## src/rtl/tmul_pkg.sv

```systemverilog
// Shared types and limits for the tile multiply-accumulate scheduler, FMA row array and Booth table.
package tmul_pkg;

    localparam int ROWS_MAX = 16;
    localparam int KMAX     = 16;

    typedef enum logic [1:0] {
        FP16 = 2'd0,
        BF16 = 2'd1,
        INT8 = 2'd2,
        RSVD = 2'd3
    } tmul_mode_e;

    typedef enum logic [2:0] {
        IDLE  = 3'd0,
        LOAD  = 3'd1,
        ISSUE = 3'd2,
        DRAIN = 3'd3,
        DONE  = 3'd4
    } sched_state_e;

    typedef struct packed {
        logic       valid;
        logic [3:0] row;
        logic       last;
    } wb_tag_t;

endpackage

```

## src/rtl/tmul_inflight_tracker.sv

```systemverilog
// Delay line that follows each accepted FMA issue through the datapath to its accumulator writeback.
module tmul_inflight_tracker
    import tmul_pkg::*;
#(
    parameter int PIPE_LAT = 3
) (
    input  logic    clk,
    input  logic    rst_n,
    input  wb_tag_t tag_in,
    output wb_tag_t tag_out,
    output logic    any_valid
);

    wb_tag_t [PIPE_LAT-1:0] tag_pipe;

    always_ff @(posedge clk or negedge rst_n) begin
        if (!rst_n) begin
            tag_pipe <= '0;
        end else begin
            tag_pipe[0] <= tag_in;
            for (int s = 1; s < PIPE_LAT; s++)
                tag_pipe[s] <= tag_pipe[s-1];
        end
    end

    assign tag_out = tag_pipe[PIPE_LAT-1];

    // Ignores the stage being written back this cycle, so the scheduler can finish right behind it.
    always_comb begin
        any_valid = 1'b0;
        for (int s = 0; s < PIPE_LAT - 1; s++)
            any_valid = any_valid | tag_pipe[s].valid;
    end

endmodule

```

## src/rtl/tmul_fma_row_scheduler.sv

```systemverilog
// Sequences C[M x 16] += A[M x K] * B[K x 16] on the FMA row array, k outer / i inner, one Booth table load per B row.
module tmul_fma_row_scheduler #(
    parameter int ROWS     = tmul_pkg::ROWS_MAX,
    parameter int KMAX     = tmul_pkg::KMAX,
    parameter int PIPE_LAT = 3
) (
    input  logic       clk,
    input  logic       rst_n,
    input  logic       start,
    input  logic [1:0] mode,
    input  logic [4:0] m_cfg,
    input  logic [4:0] k_cfg,
    output logic       busy,
    output logic       done,
    output logic       cfg_err,
    output logic       lut_load,
    output logic [3:0] lut_b_row,
    output logic [1:0] lut_mode,
    output logic       iss_valid,
    input  logic       iss_ready,
    output logic [3:0] iss_a_row,
    output logic [3:0] iss_k,
    output logic       iss_first,
    output logic       wb_valid,
    output logic [3:0] wb_a_row,
    output logic       wb_last
);
    import tmul_pkg::*;

    sched_state_e state;
    logic [4:0]   m_q, k_q, i_q, kk_q;
    logic [4:0]   i_nxt, k_nxt;
    logic         cfg_ok;
    logic         pending;
    wb_tag_t      tag_in, tag_out;

    assign cfg_ok = (mode != RSVD)
                 && (m_cfg != 5'd0) && (int'(m_cfg) <= ROWS)
                 && (k_cfg != 5'd0) && (int'(k_cfg) <= KMAX);

    assign i_nxt = i_q + 5'd1;
    assign k_nxt = kk_q + 5'd1;

    always_ff @(posedge clk or negedge rst_n) begin
        if (!rst_n) begin
            state     <= IDLE;
            m_q       <= '0;
            k_q       <= '0;
            i_q       <= '0;
            kk_q      <= '0;
            busy      <= 1'b0;
            done      <= 1'b0;
            cfg_err   <= 1'b0;
            lut_load  <= 1'b0;
            lut_b_row <= '0;
            lut_mode  <= '0;
            iss_valid <= 1'b0;
            iss_a_row <= '0;
            iss_k     <= '0;
            iss_first <= 1'b0;
        end else begin
            done     <= 1'b0;
            cfg_err  <= 1'b0;
            lut_load <= 1'b0;
            case (state)
                IDLE: begin
                    if (start) begin
                        if (cfg_ok) begin
                            m_q       <= m_cfg;
                            k_q       <= k_cfg;
                            i_q       <= '0;
                            kk_q      <= '0;
                            busy      <= 1'b1;
                            lut_load  <= 1'b1;
                            lut_b_row <= '0;
                            lut_mode  <= mode;
                            state     <= LOAD;
                        end else begin
                            cfg_err <= 1'b1;
                        end
                    end
                end
                LOAD: begin
                    iss_valid <= 1'b1;
                    iss_a_row <= i_q[3:0];
                    iss_k     <= kk_q[3:0];
                    iss_first <= (kk_q == 5'd0);
                    state     <= ISSUE;
                end
                ISSUE: begin
                    // Everything holds while the datapath stalls us.
                    if (iss_ready) begin
                        if (i_q < m_q - 5'd1) begin
                            i_q       <= i_nxt;
                            iss_a_row <= i_nxt[3:0];
                        end else begin
                            iss_valid <= 1'b0;
                            iss_a_row <= '0;
                            iss_k     <= '0;
                            iss_first <= 1'b0;
                            if (kk_q < k_q - 5'd1) begin
                                i_q       <= '0;
                                kk_q      <= k_nxt;
                                lut_load  <= 1'b1;
                                lut_b_row <= k_nxt[3:0];
                                state     <= LOAD;
                            end else begin
                                state <= DRAIN;
                            end
                        end
                    end
                end
                DRAIN: begin
                    if (!pending) begin
                        busy  <= 1'b0;
                        done  <= 1'b1;
                        state <= DONE;
                    end
                end
                DONE: begin
                    state <= IDLE;
                end
                default: begin
                    state <= IDLE;
                end
            endcase
        end
    end

    always_comb begin
        tag_in       = '0;
        tag_in.valid = iss_valid & iss_ready;
        tag_in.row   = iss_a_row;
        tag_in.last  = (kk_q == k_q - 5'd1);
    end

    tmul_inflight_tracker #(
        .PIPE_LAT (PIPE_LAT)
    ) u_tracker (
        .clk       (clk),
        .rst_n     (rst_n),
        .tag_in    (tag_in),
        .tag_out   (tag_out),
        .any_valid (pending)
    );

    assign wb_valid = tag_out.valid;
    assign wb_a_row = tag_out.row;
    assign wb_last  = tag_out.last;

endmodule

```

## config.mk

```make
export PLATFORM = asap7
export DESIGN_NAME = tmul_fma_row_scheduler
export DESIGN_NICKNAME = d
export VERILOG_FILES = /design/src/rtl/tmul_pkg.sv /design/src/rtl/tmul_inflight_tracker.sv /design/src/rtl/tmul_fma_row_scheduler.sv
export SDC_FILE = /design/constraint.sdc
export NUM_CORES = 1
export LEC_CHECK = 0
export BUFFER_PORTS_ARGS = -buffer_cell BUFx2_ASAP7_75t_R
export CAP_MARGIN = 10
export CELL_PAD_IN_SITES_DETAIL_PLACEMENT = 1
export CELL_PAD_IN_SITES_GLOBAL_PLACEMENT = 1
export CORE_MARGIN = 1
export CORE_UTILIZATION = 51
export CORNER = BC
export CTS_CLUSTER_DIAMETER = 20
export DETAILED_ROUTE_END_ITERATION = 7
export GPL_TIMING_DRIVEN = 0
export PLACE_DENSITY_LB_ADDON = 0.1
export SYNTH_ARGS = -nofsm -noshare
export SYNTH_HDL_FRONTEND = slang
export SYNTH_HIERARCHICAL = 1
export SYNTH_MINIMUM_KEEP_SIZE = 0
export SYNTH_SLANG_ARGS = --single-unit
```

## constraint.sdc

```tcl
# times in ps, capacitances in fF
create_clock -name clk -period 410 [get_ports clk]
set_input_delay 0 -clock clk [delete_from_list [all_inputs] [get_ports clk]]
set_output_delay 0 -clock clk [all_outputs]
set_load 0.5 [all_outputs]
```

---- Word-level counts from Yosys, hierarchy flattened ----
Index checks and enable logic that the tools add are counted.
storage, ports and cells
  register bits ........................... 61
  bits of input ports ..................... 16
  word-level logic and storage cells ...... 112
operators by class
  add/subtract/negate cells ............... 4
  order comparisons ....................... 4
  eq/ne operators ......................... 12
  muxes and demuxes ....................... 48
  bitwise operators ....................... 2
  reductions and logical operators ........ 18
operators with widths
  operator                                                             number
  5-bit 2-to-1 mux                                                     8
  4-bit 2-to-1 mux                                                     9
  4-bit case mux with 2 select lines                                   3
  5-bit case mux with 2 select lines                                   2
  1-bit 2-to-1 mux                                                     15
  3-bit 2-to-1 mux                                                     5
  2-bit inequality test (second input constant)                        7
  3-bit case mux with 4 select lines                                   1
  5-bit by 1-bit adder with 5-bit output (second input constant)       2
  5-bit <= comparator (second input constant)                          2
  5-bit less-than comparator                                           2
  5-bit AND reduction                                                  2
  5-bit nonzero test                                                   2
  5-bit by 1-bit subtractor with 5-bit output (second input constant)  2
  1-bit case mux with 2 select lines                                   4
  3-bit by 2-bit == test with 1-bit output (second input constant)     2
  3-bit AND reduction                                                  2
  6-bit AND reduction                                                  1
  2-bit nonzero test                                                   3
  5-bit == test                                                        1
  5-bit logical NOT                                                    1
  1-bit logical AND                                                    4
  4-bit AND reduction                                                  1
  3-bit by 1-bit == test with 1-bit output (second input constant)     1
  6 further kinds                                                      6

---- Logic depth before layout (Yosys ltp) ----
Gate-level depths: netlist (run 1).
  depth after elaboration ................. 8
  gate-level depth with buffers ........... 8
  gate-level depth less buffers ........... 7

---- Hierarchy ----
The synthesis (run 1) kept the hierarchy.
by module, submodules not included
  module                  times used  cells an instance  area an instance (um^2)
  tmul_fma_row_scheduler  1           261                35.721
  tmul_inflight_tracker   1           44                 8.500

---- Least setup slack after synthesis (run 1) ----
Ideal clock, no wire load.
  path kind ............................... register to register
  from .................................... reg i_q[0]
  to ...................................... reg lut_b_row[0]
  data arrival time ....................... 219.3 ps
  setup slack ............................. 175.4 ps
  stages on the path, launching flop included .. 8
  path buffers ............................ 1
  period minus slack after synthesis ...... 234.6 ps
  path through ............................ DFFASRHQNx1 OR3x1 OA211x2 AND3x1 OA31x2 BUFx6f OR5x1 OAI21x1
on the way
  longest elaborated chain between the ends .. 3
RTL lines
  element                                 RTL line                       RTL
  start, declared                         tmul_fma_row_scheduler.sv:31   logic [4:0] m_q, k_q, i_q, kk_q;
  start signal, assigned                  tmul_fma_row_scheduler.sv:94   i_q <= i_nxt;
  5-bit less-than comparator              tmul_fma_row_scheduler.sv:93   if (i_q < m_q - 5'd1) begin
  2-bit inequality test (no source line)  --
  6-bit AND reduction (no source line)    --
  end signal, assigned                    tmul_fma_row_scheduler.sv:105  lut_b_row <= k_nxt[3:0];
  end, declared                           tmul_fma_row_scheduler.sv:17   output logic [3:0] lut_b_row,
No other way between the ends.
A chain may end at the register's enable or synchronous reset.

---- Final worst setup path (run 1) ----
Ends and elaborated chain as after synthesis.

==> out/qor.txt, run 1 <==
DP HPWL: 593 um
Slew HR: 0.412
Critical Path Source: i_q[0]
Final setup violation count: 0
HP Class: input pin to asynchronous set/reset pin
Full die area: 128 um^2
First-pass GRT wire length: 1510 um
Final Critical Period: 253 ps
Most frequent cell after synthesis: DFFASRHQNx1
Max VDD drop: 0.00493 V
Vias/cell: 6.13
CP bufs+invs: 1
CP arrival: 284 ps
Layout fillers: 683
Sum Neg Setup Slack: 0 ps
Detailed Route Iter0 Violations: 80
Slowest CP cell: DFFASRHQNx1
Ant. Diodes: 0
Chip width: 11.3 um
Post-synth top flop: DFFASRHQNx1
Post-Route Utilization: 0.666
DRC errors left: 0
Largest net degree at the start of global routing: 58
Core area: 84.8 um^2
RSZ-0062 raised after global routing: false
Reg clk slew, reported paths: 23 ps
CP top delay family: simple AND/OR/NAND/NOR gates
Vias in the first global route: 3248
Clock skew: 4.37 ps
Number of H-tree levels: 3
Syn_area_per_cell: 0.145 um^2
Drt first pass iters: 4
Fraction of final layout cells sized beyond drive strength 1: 0.447
Ys async rst share: 1.00
Routed Antenna Nets: 0
I/O Buffers: 41
GPL Wtd Cong: 0.510
GRT overflow: 0
Type of origin of the critical path: register
Total CTS buffers: 9
Top cells by count, synth: DFFASRHQNx1 (57), INVx1 (39), BUFx2 (23)
Dpl ws: 161 ps
Synth area leader: DFFASRHQNx1
Clk sinks: 57
Post-synth cell types: 38
Cells along the critical path: OR3x1, OA211x2, AND3x1, OA31x2, BUFx6f, OR5x1, OAI21x1
CTS tree: built
Top post-synthesis cells by area: DFFASRHQNx1 (49%), OA21x2 (4.4%), INVx1 (3.9%), BUFx2 (3.8%), AO21x1 (3.8%)
Area after DPL: 51.6 um^2
Die height: 11.3 um
Clock latency on the worst-skew pair: 46 ps
CP peak stage delay: 60 ps
Critical Path Fanout Max: 10
Pwr dens: 19000 nW/um^2
Initial core utilization: 0.522
Area grow syn2layout: 27.6%
Crit Path Class: register to register
WL final: 911 um
Slew Limit Fails: 0
Worst setup EP type: register
Final setup margin: 157 ps
Max Clock Freq: 3960 MHz
Mapped Area: 44.2 um^2
Status: finished with violations
Design Power: 1.07 mW
Reg-to-reg startpoint: i_q[0]
Syn Inst Count: 305
WL/cell: 1.72 um
Worst slew pin tran: 188 ps
Row count: 34
P_leak: 26.6 nW
Final hold viol count: 2
CTS Root Cell: BUFx2
Nets: 472
Seq cells post-synth: 57
Max-Cap Viols: 0
Via Count: 3244
Final Instance Area: 56.4 um^2
Clock buffer depth: 2
Hold Slack: -0.969 ps
Failing checks: negative hold slack
YS warnings: 33
Sequential element share of the synthesized area: 0.489
# IOs: 42
Overall Global Routing Usage: 0.0939
Worst path required time: 442 ps
Synth top area share: 0.489
Period utilisation layout: 0.616
## registers in the layout, summed over array words and instances, names as in the netlist, 2 cells and up
name / cells
iss_a_row: 4
m_q: 5
kk_q: 2
u_tracker/tag_pipe: 12
k_q: 5
iss_k: 4
state: 3
i_q: 5
u_tracker/tag_out: 6
lut_b_row: 3
lut_mode: 2
## stage by stage
stage / cells / hold WS (ps)
floorplan: 360 / -16.9
detailed placement: 469 / 17.4
global route: 529 / 0.834
finish: 529 / -0.969
CTS: 529 / 1.09
global placement: 469 / 16.8
## power breakdown
part           total (mW)  switching, mW  internal [mW]
Clock               0.162         0.0816         0.0803
Combinational       0.569          0.282          0.287
Sequential          0.343         0.0627          0.281
## layer usage
layer / routed length, um / vias up / track usage
M1: - / 1252 / -
M7: 0 / - / 0
M3: 476 / 175 / 0.196
M6: 0 / 0 / 0
M2: 324 / 1794 / 0.202
M5: 19 / 0 / 0.0253
M4: 91 / 23 / 0.0376
## placed cells by master (no fill, tap or decap), drive strengths merged, types with 9 or more instances in the layout
| cell type | netlist | layout |
|---|---|---|
| OR3 | 12 | 12 |
| OA21 | 19 | 19 |
| AND3 | 11 | 11 |
| NAND2 | 9 | 9 |
| INV | 57 | 60 |
| AND2 | 14 | 14 |
| AO21 | 19 | 19 |
| DFFASRHQN | 57 | 57 |
| TIEHI | 2 | 57 |
| BUF | 25 | 123 |
| NOR2 | 14 | 14 |
## cell families (layout without fill, tap and decap cells)
group / count (synthesis) / count (layout) / synth area share
simple gates: 78 / 78 / 0.167
xor+xnor: 8 / 8 / 0.0293
buf+inv: 82 / 183 / 0.106
compound gates: 78 / 78 / 0.207
other cells: 2 / 57 / 0.00198
flops: 57 / 57 / 0.489
## timing repair
| action | in CTS | in global routing |
|---|---|---|
| endpoints found under the hold margin | 81 | 0 |
| gates resized for setup | 0 | 0 |
| hold buffers | 44 | 0 |
| setup buffers | 0 | 0 |
## area by class of cell
type | instances | area (um^2) | area share
sequential | 57 | 21.6 | 0.383
multi-input combinational | 164 | 17.9 | 0.317
timing repair buffer | 85 | 6.20 | 0.110
inverter | 57 | 2.76 | 0.0488
tie | 57 | 2.49 | 0.0442
tap | 68 | 1.98 | 0.0351
buffer | 25 | 1.91 | 0.0339
clock buffer | 13 | 1.37 | 0.0243
clock inverter | 3 | 0.248 | 0.00439
## worst paths after layout
kind                                          to  slack (ps)  cells past startpoint
min reg2reg                u_tracker/tag_pipe[6]          30                      1
max in group asynchronous  u_tracker/tag_pipe[8]         370                      2
max reg2reg                         lut_b_row[0]         157                      7
min in group clk                    iss_a_row[3]           3                      4
min                                       k_q[0]          -1                      2
max                                 lut_b_row[0]         157                      7
Power figures use the tool's default switching activity.
==> inputs of run 2 (changes only) <==
--- a/config.mk
+++ b/config.mk
@@ -5,12 +5,13 @@
 export SDC_FILE = /design/constraint.sdc
 export NUM_CORES = 1
 export LEC_CHECK = 0
+export ABC_AREA = 1
 export BUFFER_PORTS_ARGS = -buffer_cell BUFx2_ASAP7_75t_R
 export CAP_MARGIN = 10
 export CELL_PAD_IN_SITES_DETAIL_PLACEMENT = 1
 export CELL_PAD_IN_SITES_GLOBAL_PLACEMENT = 1
 export CORE_MARGIN = 1
-export CORE_UTILIZATION = 51
+export CORE_UTILIZATION = 47
 export CORNER = BC
 export CTS_CLUSTER_DIAMETER = 20
 export DETAILED_ROUTE_END_ITERATION = 7
==> constraint.sdc (replaced) <==
# times in ps, capacitances in fF
create_clock -name clk -period 254 [get_ports clk]
set_input_delay 0 -clock clk [delete_from_list [all_inputs] [get_ports clk]]
set_output_delay 0 -clock clk [all_outputs]
set_load 0.5 [all_outputs]
==> run 2 against run 1 <==
Effect of this change: synthesized cell count grew 7.5%; sequential share of layout area shrank 2.2 points; first-iteration DRC count rose by 21%; total power rose by 52%; clock skew increased by 1.8 ps; the run now ends clean.
==> out/qor.txt, run 2 <==
Max Clock Freq: 4170 MHz (+5.3%)
Design Power: 1.63 mW (+52%)
Max reg flops: 12 (unchanged)
CP peak stage delay: 51 ps (-9 ps)
Row count: 36 (+5.9%)
Area grow syn2layout: 27.8%
Seq cells post-synth: 57 (unchanged)
Cells along the critical path: NAND2x1, NOR2x1, NAND2x1, XOR2x2, NOR2x1, NOR2x1, AOI21x1, INVx4, NAND2x2, OAI21x1, NAND2x1
Vias/cell: 5.66 (-7.7%)
Post-synth top flop: DFFASRHQNx1
Crit Path Class: register to register
Hold Slack: 3.32 ps (+4.28 ps)
RSZ-0062 raised after global routing: false
Post-CTS Resized: 0 (unchanged)
Post-synth cell types: 32 (-16%)
Full die area: 144 um^2 (+12%)
Core area: 96.6 um^2 (+14%)
GRT overflow: 0 (unchanged)
Sequential element share of the synthesized area: 0.461 (-0.0279)
WL/cell: 1.54 um (-11%)
Final Non-Filler Cells: 566 (+7.0%)
Worst setup EP type: register
Chip width: 12.0 um (+6.0%)
Total CTS buffers: 9 (unchanged)
Slew HR: 0.392 (-0.0200)
Period utilisation layout: 0.944 (+0.328)
Slew Limit Fails: 0 (unchanged)
Worst slew pin tran: 195 ps (+6.39 ps)
# IOs: 42 (unchanged)
Clock skew: 6.21 ps (+1.84 ps)
Drt first pass iters: 2 (-2)
Overall Global Routing Usage: 0.0766 (-0.0173)
CP bufs+invs: 1 (unchanged)
Die height: 12.0 um (+6.0%)
Final Instance Area: 59.9 um^2 (+6.2%)
Final hold viol count: 0 (-2)
Clk sinks: 57 (unchanged)
Fraction of final layout cells sized beyond drive strength 1: 0.379 (-0.0683)
Syn_area_per_cell: 0.143 um^2 (-1.4%)
Syn Inst Count: 328 (+7.5%)
DRC errors left: 0 (unchanged)
Ys async rst share: 1.00 (unchanged)
Slowest CP cell: DFFASRHQNx1
Synth area leader: DFFASRHQNx1
CP arrival: 273 ps (-12 ps)
YS warnings: 33 (unchanged)
Final setup violation count: 0 (unchanged)
Layout fillers: 773 (+13%)
Reg2Reg Depth: 11 (+4)
Largest net degree at the start of global routing: 58 (unchanged)
Initial core utilization: 0.486 (-0.0360)
Top post-synthesis cells by area: DFFASRHQNx1 (46%), NOR2x1 (5.4%), OAI21x1 (5.0%), NAND2x1 (4.3%), INVx1 (4.2%)
CP top delay family: simple AND/OR/NAND/NOR gates
HP Class: input pin to register
Vias in the first global route: 2996 (-7.8%)
P_leak: 29.2 nW (+9.6%)
First-pass GRT wire length: 1440 um (-4.6%)
Max-Cap Viols: 0 (unchanged)
Routed Antenna Nets: 0 (unchanged)
WL final: 869 um (-4.6%)
Synth top area share: 0.461 (-0.0279)
Clock latency on the worst-skew pair: 47 ps (+2 ps)
Via Count: 3205 (-1.2%)
WP depth: 11 (+4)
Sum Neg Setup Slack: 0 ps (unchanged)
Most common cell after layout, fill and taps aside: BUFx2
DP HPWL: 611 um (+3.1%)
Detailed Route Iter0 Violations: 97 (+21%)
Type of origin of the critical path: register
Critical Path Fanout Max: 7 (-3)
Pwr dens: 27300 nW/um^2 (+43%)
CTS tree: built
CTS Root Cell: BUFx2
Area after DPL: 54.4 um^2 (+5.4%)
Inst Count DP: 496 (+5.8%)
Most frequent cells in the layout: BUFx2 (115), DFFASRHQNx1 (57), TIEHIx1 (57), INVx1 (45), NOR2x1 (29)
Reg clk slew, reported paths: 27 ps (+3 ps)
Hold Crit Depth: 5
GPL Wtd Cong: 0.537 (+5.3%)
Top cells by count, synth: DFFASRHQNx1 (57), INVx1 (45), NOR2x1 (29)
Most frequent cell after synthesis: DFFASRHQNx1
Max VDD drop: 0.00717 V (+45%)
Nets: 505 (+7.0%)
Ant. Diodes: 0 (unchanged)
Worst path required time: 287 ps (-155 ps)
Clock buffer depth: 2 (unchanged)
Largest Register: u_tracker/tag_pipe
Number of H-tree levels: 3 (unchanged)
FF-to-FF setup slack: 14 ps (-143 ps)
Status: complete, no violations
I/O Buffers: 41 (unchanged)
Final Critical Period: 240 ps (-12.7 ps)
Mapped Area: 46.9 um^2 (+6.1%)
[run 2: cell count changes after synthesis, moves of 6 or more]
cell,before,now
NOR2x1,13,29
OA21x2,19,3
NAND2x1,8,23
OAI21x1,7,20
AOI21x1,5,15
OR3x1,12,3
XOR2x2,1,10
AND2x2,14,6
INVx1,39,45
NAND3x1,0,6
OAI22x1,6,0
[run 2: repair_timing]
item / 4_1_cts / 5_1_grt
setup endpoints to repair: 0 / 6
setup buffers: 0 / 7
hold buffers: 46 / 1
hold endpoints to repair: 73 / 2
[run 2: kinds of logic after synthesis]
kind of cell,after synthesis,share of synthesized area
AND/OR/NAND/NOR,102,0.231
other,2,0.00187
AO/OA/AOI/OAI,67,0.157
XOR/XNOR,12,0.0413
flip-flops,57,0.461
buffers and inverters,88,0.108
[run 2: layout make-up]
class	count	area (um^2)	share of cell area
Buffer	21	1.75	0.0292
Clock buffer	9	0.656	0.0109
Clock inverter	7	0.846	0.0141
Inverter	67	3.32	0.0555
Multi-Input combinational cell	181	20.1	0.336
Sequential cell	57	21.6	0.360
Tap cell	72	2.10	0.0350
Tie cell	57	2.49	0.0416
Timing Repair Buffer	95	7.03	0.117
[run 2: where the power goes]
group          switching [mW]  leakage, nW  internal, mW
clock network           0.153        0.877        0.0678
registers              0.0711         6.05         0.403
logic                   0.544         22.3         0.396
total                   0.768         29.2         0.867
[run 2: final timing paths]
| check | start | to |
|---|---|---|
| min in group asynchronous | rst_n | k_q[0] |
| setup / recovery | m_q[0] | lut_b_row[2] |
| hold / removal | m_cfg[3] | m_q[3] |
| max in group asynchronous | rst_n | k_q[1] |
| hold reg to reg | u_tracker/tag_pipe[0] | u_tracker/tag_pipe[6] |
| setup reg to reg | m_q[0] | lut_b_row[2] |
[run 2: routing by layer]
| metal | GRT usage | up-vias | wire [um] |
|---|---|---|---|
| M1 | - | 1277 | - |
| M2 | 0.181 | 1782 | 370 |
| M3 | 0.150 | 125 | 425 |
| M4 | 0.0217 | 21 | 55 |
| M5 | 0.0227 | 0 | 17 |
| M6 | 0 | 0 | 0 |
| M7 | 0 | - | 0 |
[run 2: per-stage QoR]
stage	utilization	setup WS (ps)
2_1_floorplan	-	27.8
3_3_place_gp	0.563	14.5
3_5_place_dp	0.563	9.82
4_1_cts	0.614	4.89
5_1_grt	0.621	3.24
6_report	0.621	14.1
[run 2: worst reg2reg max path, delay by kind of cell (launching register included)]
kind | cells | stage delay, ps
flip-flops | 1 | 51
AND/OR/NAND/NOR | 7 | 99
XOR/XNOR | 1 | 23
buffers and inverters | 1 | 15
AO/OA/AOI/OAI | 2 | 38
==> inputs of run 3 (changes only) <==
--- a/config.mk
+++ b/config.mk
@@ -19,6 +19,4 @@
 export PLACE_DENSITY_LB_ADDON = 0.1
 export SYNTH_ARGS = -nofsm -noshare
 export SYNTH_HDL_FRONTEND = slang
-export SYNTH_HIERARCHICAL = 1
-export SYNTH_MINIMUM_KEEP_SIZE = 0
 export SYNTH_SLANG_ARGS = --single-unit
==> run 3 against run 2 <==
Effect of this change: the run now ends with negative hold slack unresolved; total power rose by 24%; cell count up 3.5%; clock skew shrank 1.3 ps; critical path type unchanged; largest cell class is now multi-input gates; largest power group unchanged.
==> out/qor.txt, run 3 <==
RSZ-0062 raised after global routing: false
Max Clock Freq: 4090 MHz (-1.8%)
I/O Buffers: 41 (unchanged)
P_leak: 29.7 nW (+1.8%)
First-pass GRT wire length: 1630 um (+13%)
Clock buffer depth: 2 (unchanged)
Drt first pass iters: 3 (+1)
Clock latency on the worst-skew pair: 47 ps (about the same)
Final hold viol count: 10 (+10)
Row count: 37 (+2.8%)
Core area: 101 um^2 (+4.5%)
Syn_area_per_cell: 0.139 um^2 (-3.1%)
Largest Register: u_tracker.tag_pipe
Ys async rst share: 1.00 (unchanged)
Post-synth cell types: 31 (-3.1%)
Pwr dens: 33100 nW/um^2 (+21%)
Reg2Reg Depth: 10 (-1)
DP HPWL: 671 um (+9.8%)
Max reg flops: 12 (unchanged)
Design Power: 2.03 mW (+24%)
GRT overflow: 0 (unchanged)
Area grow syn2layout: 26.1%
Slew Limit Fails: 0 (unchanged)
Top post-synthesis cells by area: DFFASRHQNx1 (44%), INVx1 (6.3%), OAI21x1 (5.3%), NAND2x1 (5.0%), NOR2x1 (4.9%)
Max-Cap Viols: 0 (unchanged)
CTS Root Cell: BUFx2
GPL Wtd Cong: 0.532 (-0.95%)
HP Class: input pin to asynchronous set/reset pin
CP peak stage delay: 54 ps (+3 ps)
Worst slew pin tran: 204 ps (+9.80 ps)
# IOs: 42 (unchanged)
CP arrival: 278 ps (+5 ps)
Sum Neg Setup Slack: 0 ps (unchanged)
Worst path most repeated cell: NOR2x1
Top cells by count, synth: INVx1 (70), DFFASRHQNx1 (57), NAND2x1 (28)
Synth area leader: DFFASRHQNx1
Slowest CP cell: DFFASRHQNx1
Syn Inst Count: 351 (+7.0%)
Ant. Diodes: 0 (unchanged)
Failing checks: negative hold slack
Critical Path Fanout Max: 7 (unchanged)
Worst setup EP type: register
Number of H-tree levels: 3 (unchanged)
Synth top area share: 0.444 (-0.0166)
Sequential element share of the synthesized area: 0.444 (-0.0166)
Crit Path Class: register to register
Vias in the first global route: 3351 (+12%)
Critical Path Source: m_q[0]
Routed Antenna Nets: 0 (unchanged)
WL final: 969 um (+12%)
WL/cell: 1.65 um (+7.7%)
Most common cell after layout, fill and taps aside: BUFx2
Reg-to-reg endpoint: lut_load
Post-Route Utilization: 0.608 (-0.0126)
Mapped Area: 48.7 um^2 (+3.7%)
Nets: 523 (+3.6%)
Via Count: 3402 (+6.1%)
Chip width: 12.2 um (+1.5%)
Clk sinks: 57 (unchanged)
Status: finished with violations
Most frequent cell after synthesis: INVx1
Final Critical Period: 244 ps (+4.44 ps)
Clock skew: 4.88 ps (-1.33 ps)
Fraction of final layout cells sized beyond drive strength 1: 0.311 (-0.0680)
Vias/cell: 5.81 (+2.5%)
Post-synth top flop: DFFASRHQNx1
Full die area: 148 um^2 (+3.1%)
Reg-to-reg startpoint: m_q[0]
Reg clk slew, reported paths: 26 ps (about the same)
Hold Slack: -6.21 ps (-9.53 ps)
Overall Global Routing Usage: 0.0856 (+0.00907)
Most frequent cells in the layout: BUFx2 (109), INVx1 (70), DFFASRHQNx1 (57), TIEHIx1 (57), NAND2x1 (28)
Slew HR: 0.361 (-0.0306)
Type of origin of the critical path: register
Total CTS buffers: 9 (unchanged)
Worst path required time: 287 ps (about the same)
Setup crit end: lut_load
Largest net degree at the start of global routing: 58 (unchanged)
Seq cells post-synth: 57 (unchanged)
FF-to-FF setup slack: 10 ps (-4 ps)
Period utilisation layout: 0.962 (+0.0175)
Die height: 12.2 um (+1.5%)
Initial core utilization: 0.482 (-0.00337)
DRC errors left: 0 (unchanged)
Max VDD drop: 0.0101 V (+41%)
Cells along the critical path: NAND2x1, NOR2x1, AOI21x1, NOR2x1, XOR2x2, INVx1, OAI21x1, OAI21x1, BUFx3, NOR2x1
Detailed Route Iter0 Violations: 155 (+60%)
Final setup violation count: 0 (unchanged)
YS warnings: 1 (-97%)
CTS tree: built
==> run 3: cell count changes after synthesis, moves of 3 or more <==
cell,previous run,this run
NAND2x1,23,28
OR3x1,3,0
AOI21x1,15,19
INVx2,19,3
AND3x1,16,25
NAND3x1,6,11
NAND2x2,6,2
OA21x2,3,7
AO22x1,5,0
INVx1,45,70
==> run 3: worst max-delay path: cells and delay by family (launching register included) <==
kind / cells / cell delay [ps]
AO/OA/AOI/OAI: 3 / 59
buffers and inverters: 2 / 30
XOR/XNOR: 1 / 27
flip-flops: 1 / 54
AND/OR/NAND/NOR: 4 / 58
==> run 3: cells by family after synthesis <==
| group | after synthesis | share of synthesized area |
|---|---|---|
| DFF | 57 | 0.444 |
| other | 1 | 0.000899 |
| and+or+nand+nor | 112 | 0.243 |
| AOI/OAI and AO/OA | 76 | 0.170 |
| xor gates and xnor gates | 11 | 0.0369 |
| buffers and inverters | 94 | 0.105 |
==> run 3: report_power, final <==
| part | switching, mW | internal [mW] |
|---|---|---|
| sequential | 0.0972 | 0.503 |
| combinational | 0.691 | 0.488 |
| clock | 0.147 | 0.105 |
| total | 0.935 | 1.10 |
==> run 3: area by class of cell <==
type                            instances  area [um^2]
Fill cell                             791         39.5
Tap cell                               74         2.16
Sequential cell                        57         21.6
Timing Repair Buffer                   89         6.56
Clock buffer                           11         1.06
Tie cell                               57         2.49
Inverter                               74         3.31
Clock inverter                          5        0.452
Buffer                                 20         1.81
Multi-Input combinational cell        199         21.9
==> run 3: worst min path at each step <==
stage	from	end	slack, ps	cells after the start
6_report	rst_n	iss_k[1]	-6	2
5_1_grt	k_cfg[1]	k_q[1]	0.3	5
4_1_cts	k_cfg[1]	k_q[1]	0.06	5
3_5_place_dp	k_cfg[1]	k_q[1]	17	2
3_3_place_gp	k_cfg[1]	k_q[1]	17	2
2_1_floorplan	rst_n	busy	-17	0
==> run 3: metrics by stage <==
step	cell area (um^2)	cells	worst slack (ps)
floorplan	51.1	407	31.0
global placement	56.2	522	13.1
detailed placement	56.2	522	11.8
CTS	60.8	580	6.95
global route	61.3	586	0.401
finish	61.3	586	9.67
==> run 3: per-layer routing <==
layer  routed length (um)  GRT usage
M7                      0          0
M5                     31     0.0329
M3                    488      0.173
M4                     61     0.0200
M2                    387      0.195
M6                      0          0
==> run 3: what timing repair did <==
item | in CTS | in global routing
gates resized for setup | 0 | 0
hold buffers | 42 | 1
hold endpoints to repair | 76 | 1
endpoints found under the setup margin | 0 | 10
setup buffers | 0 | 5
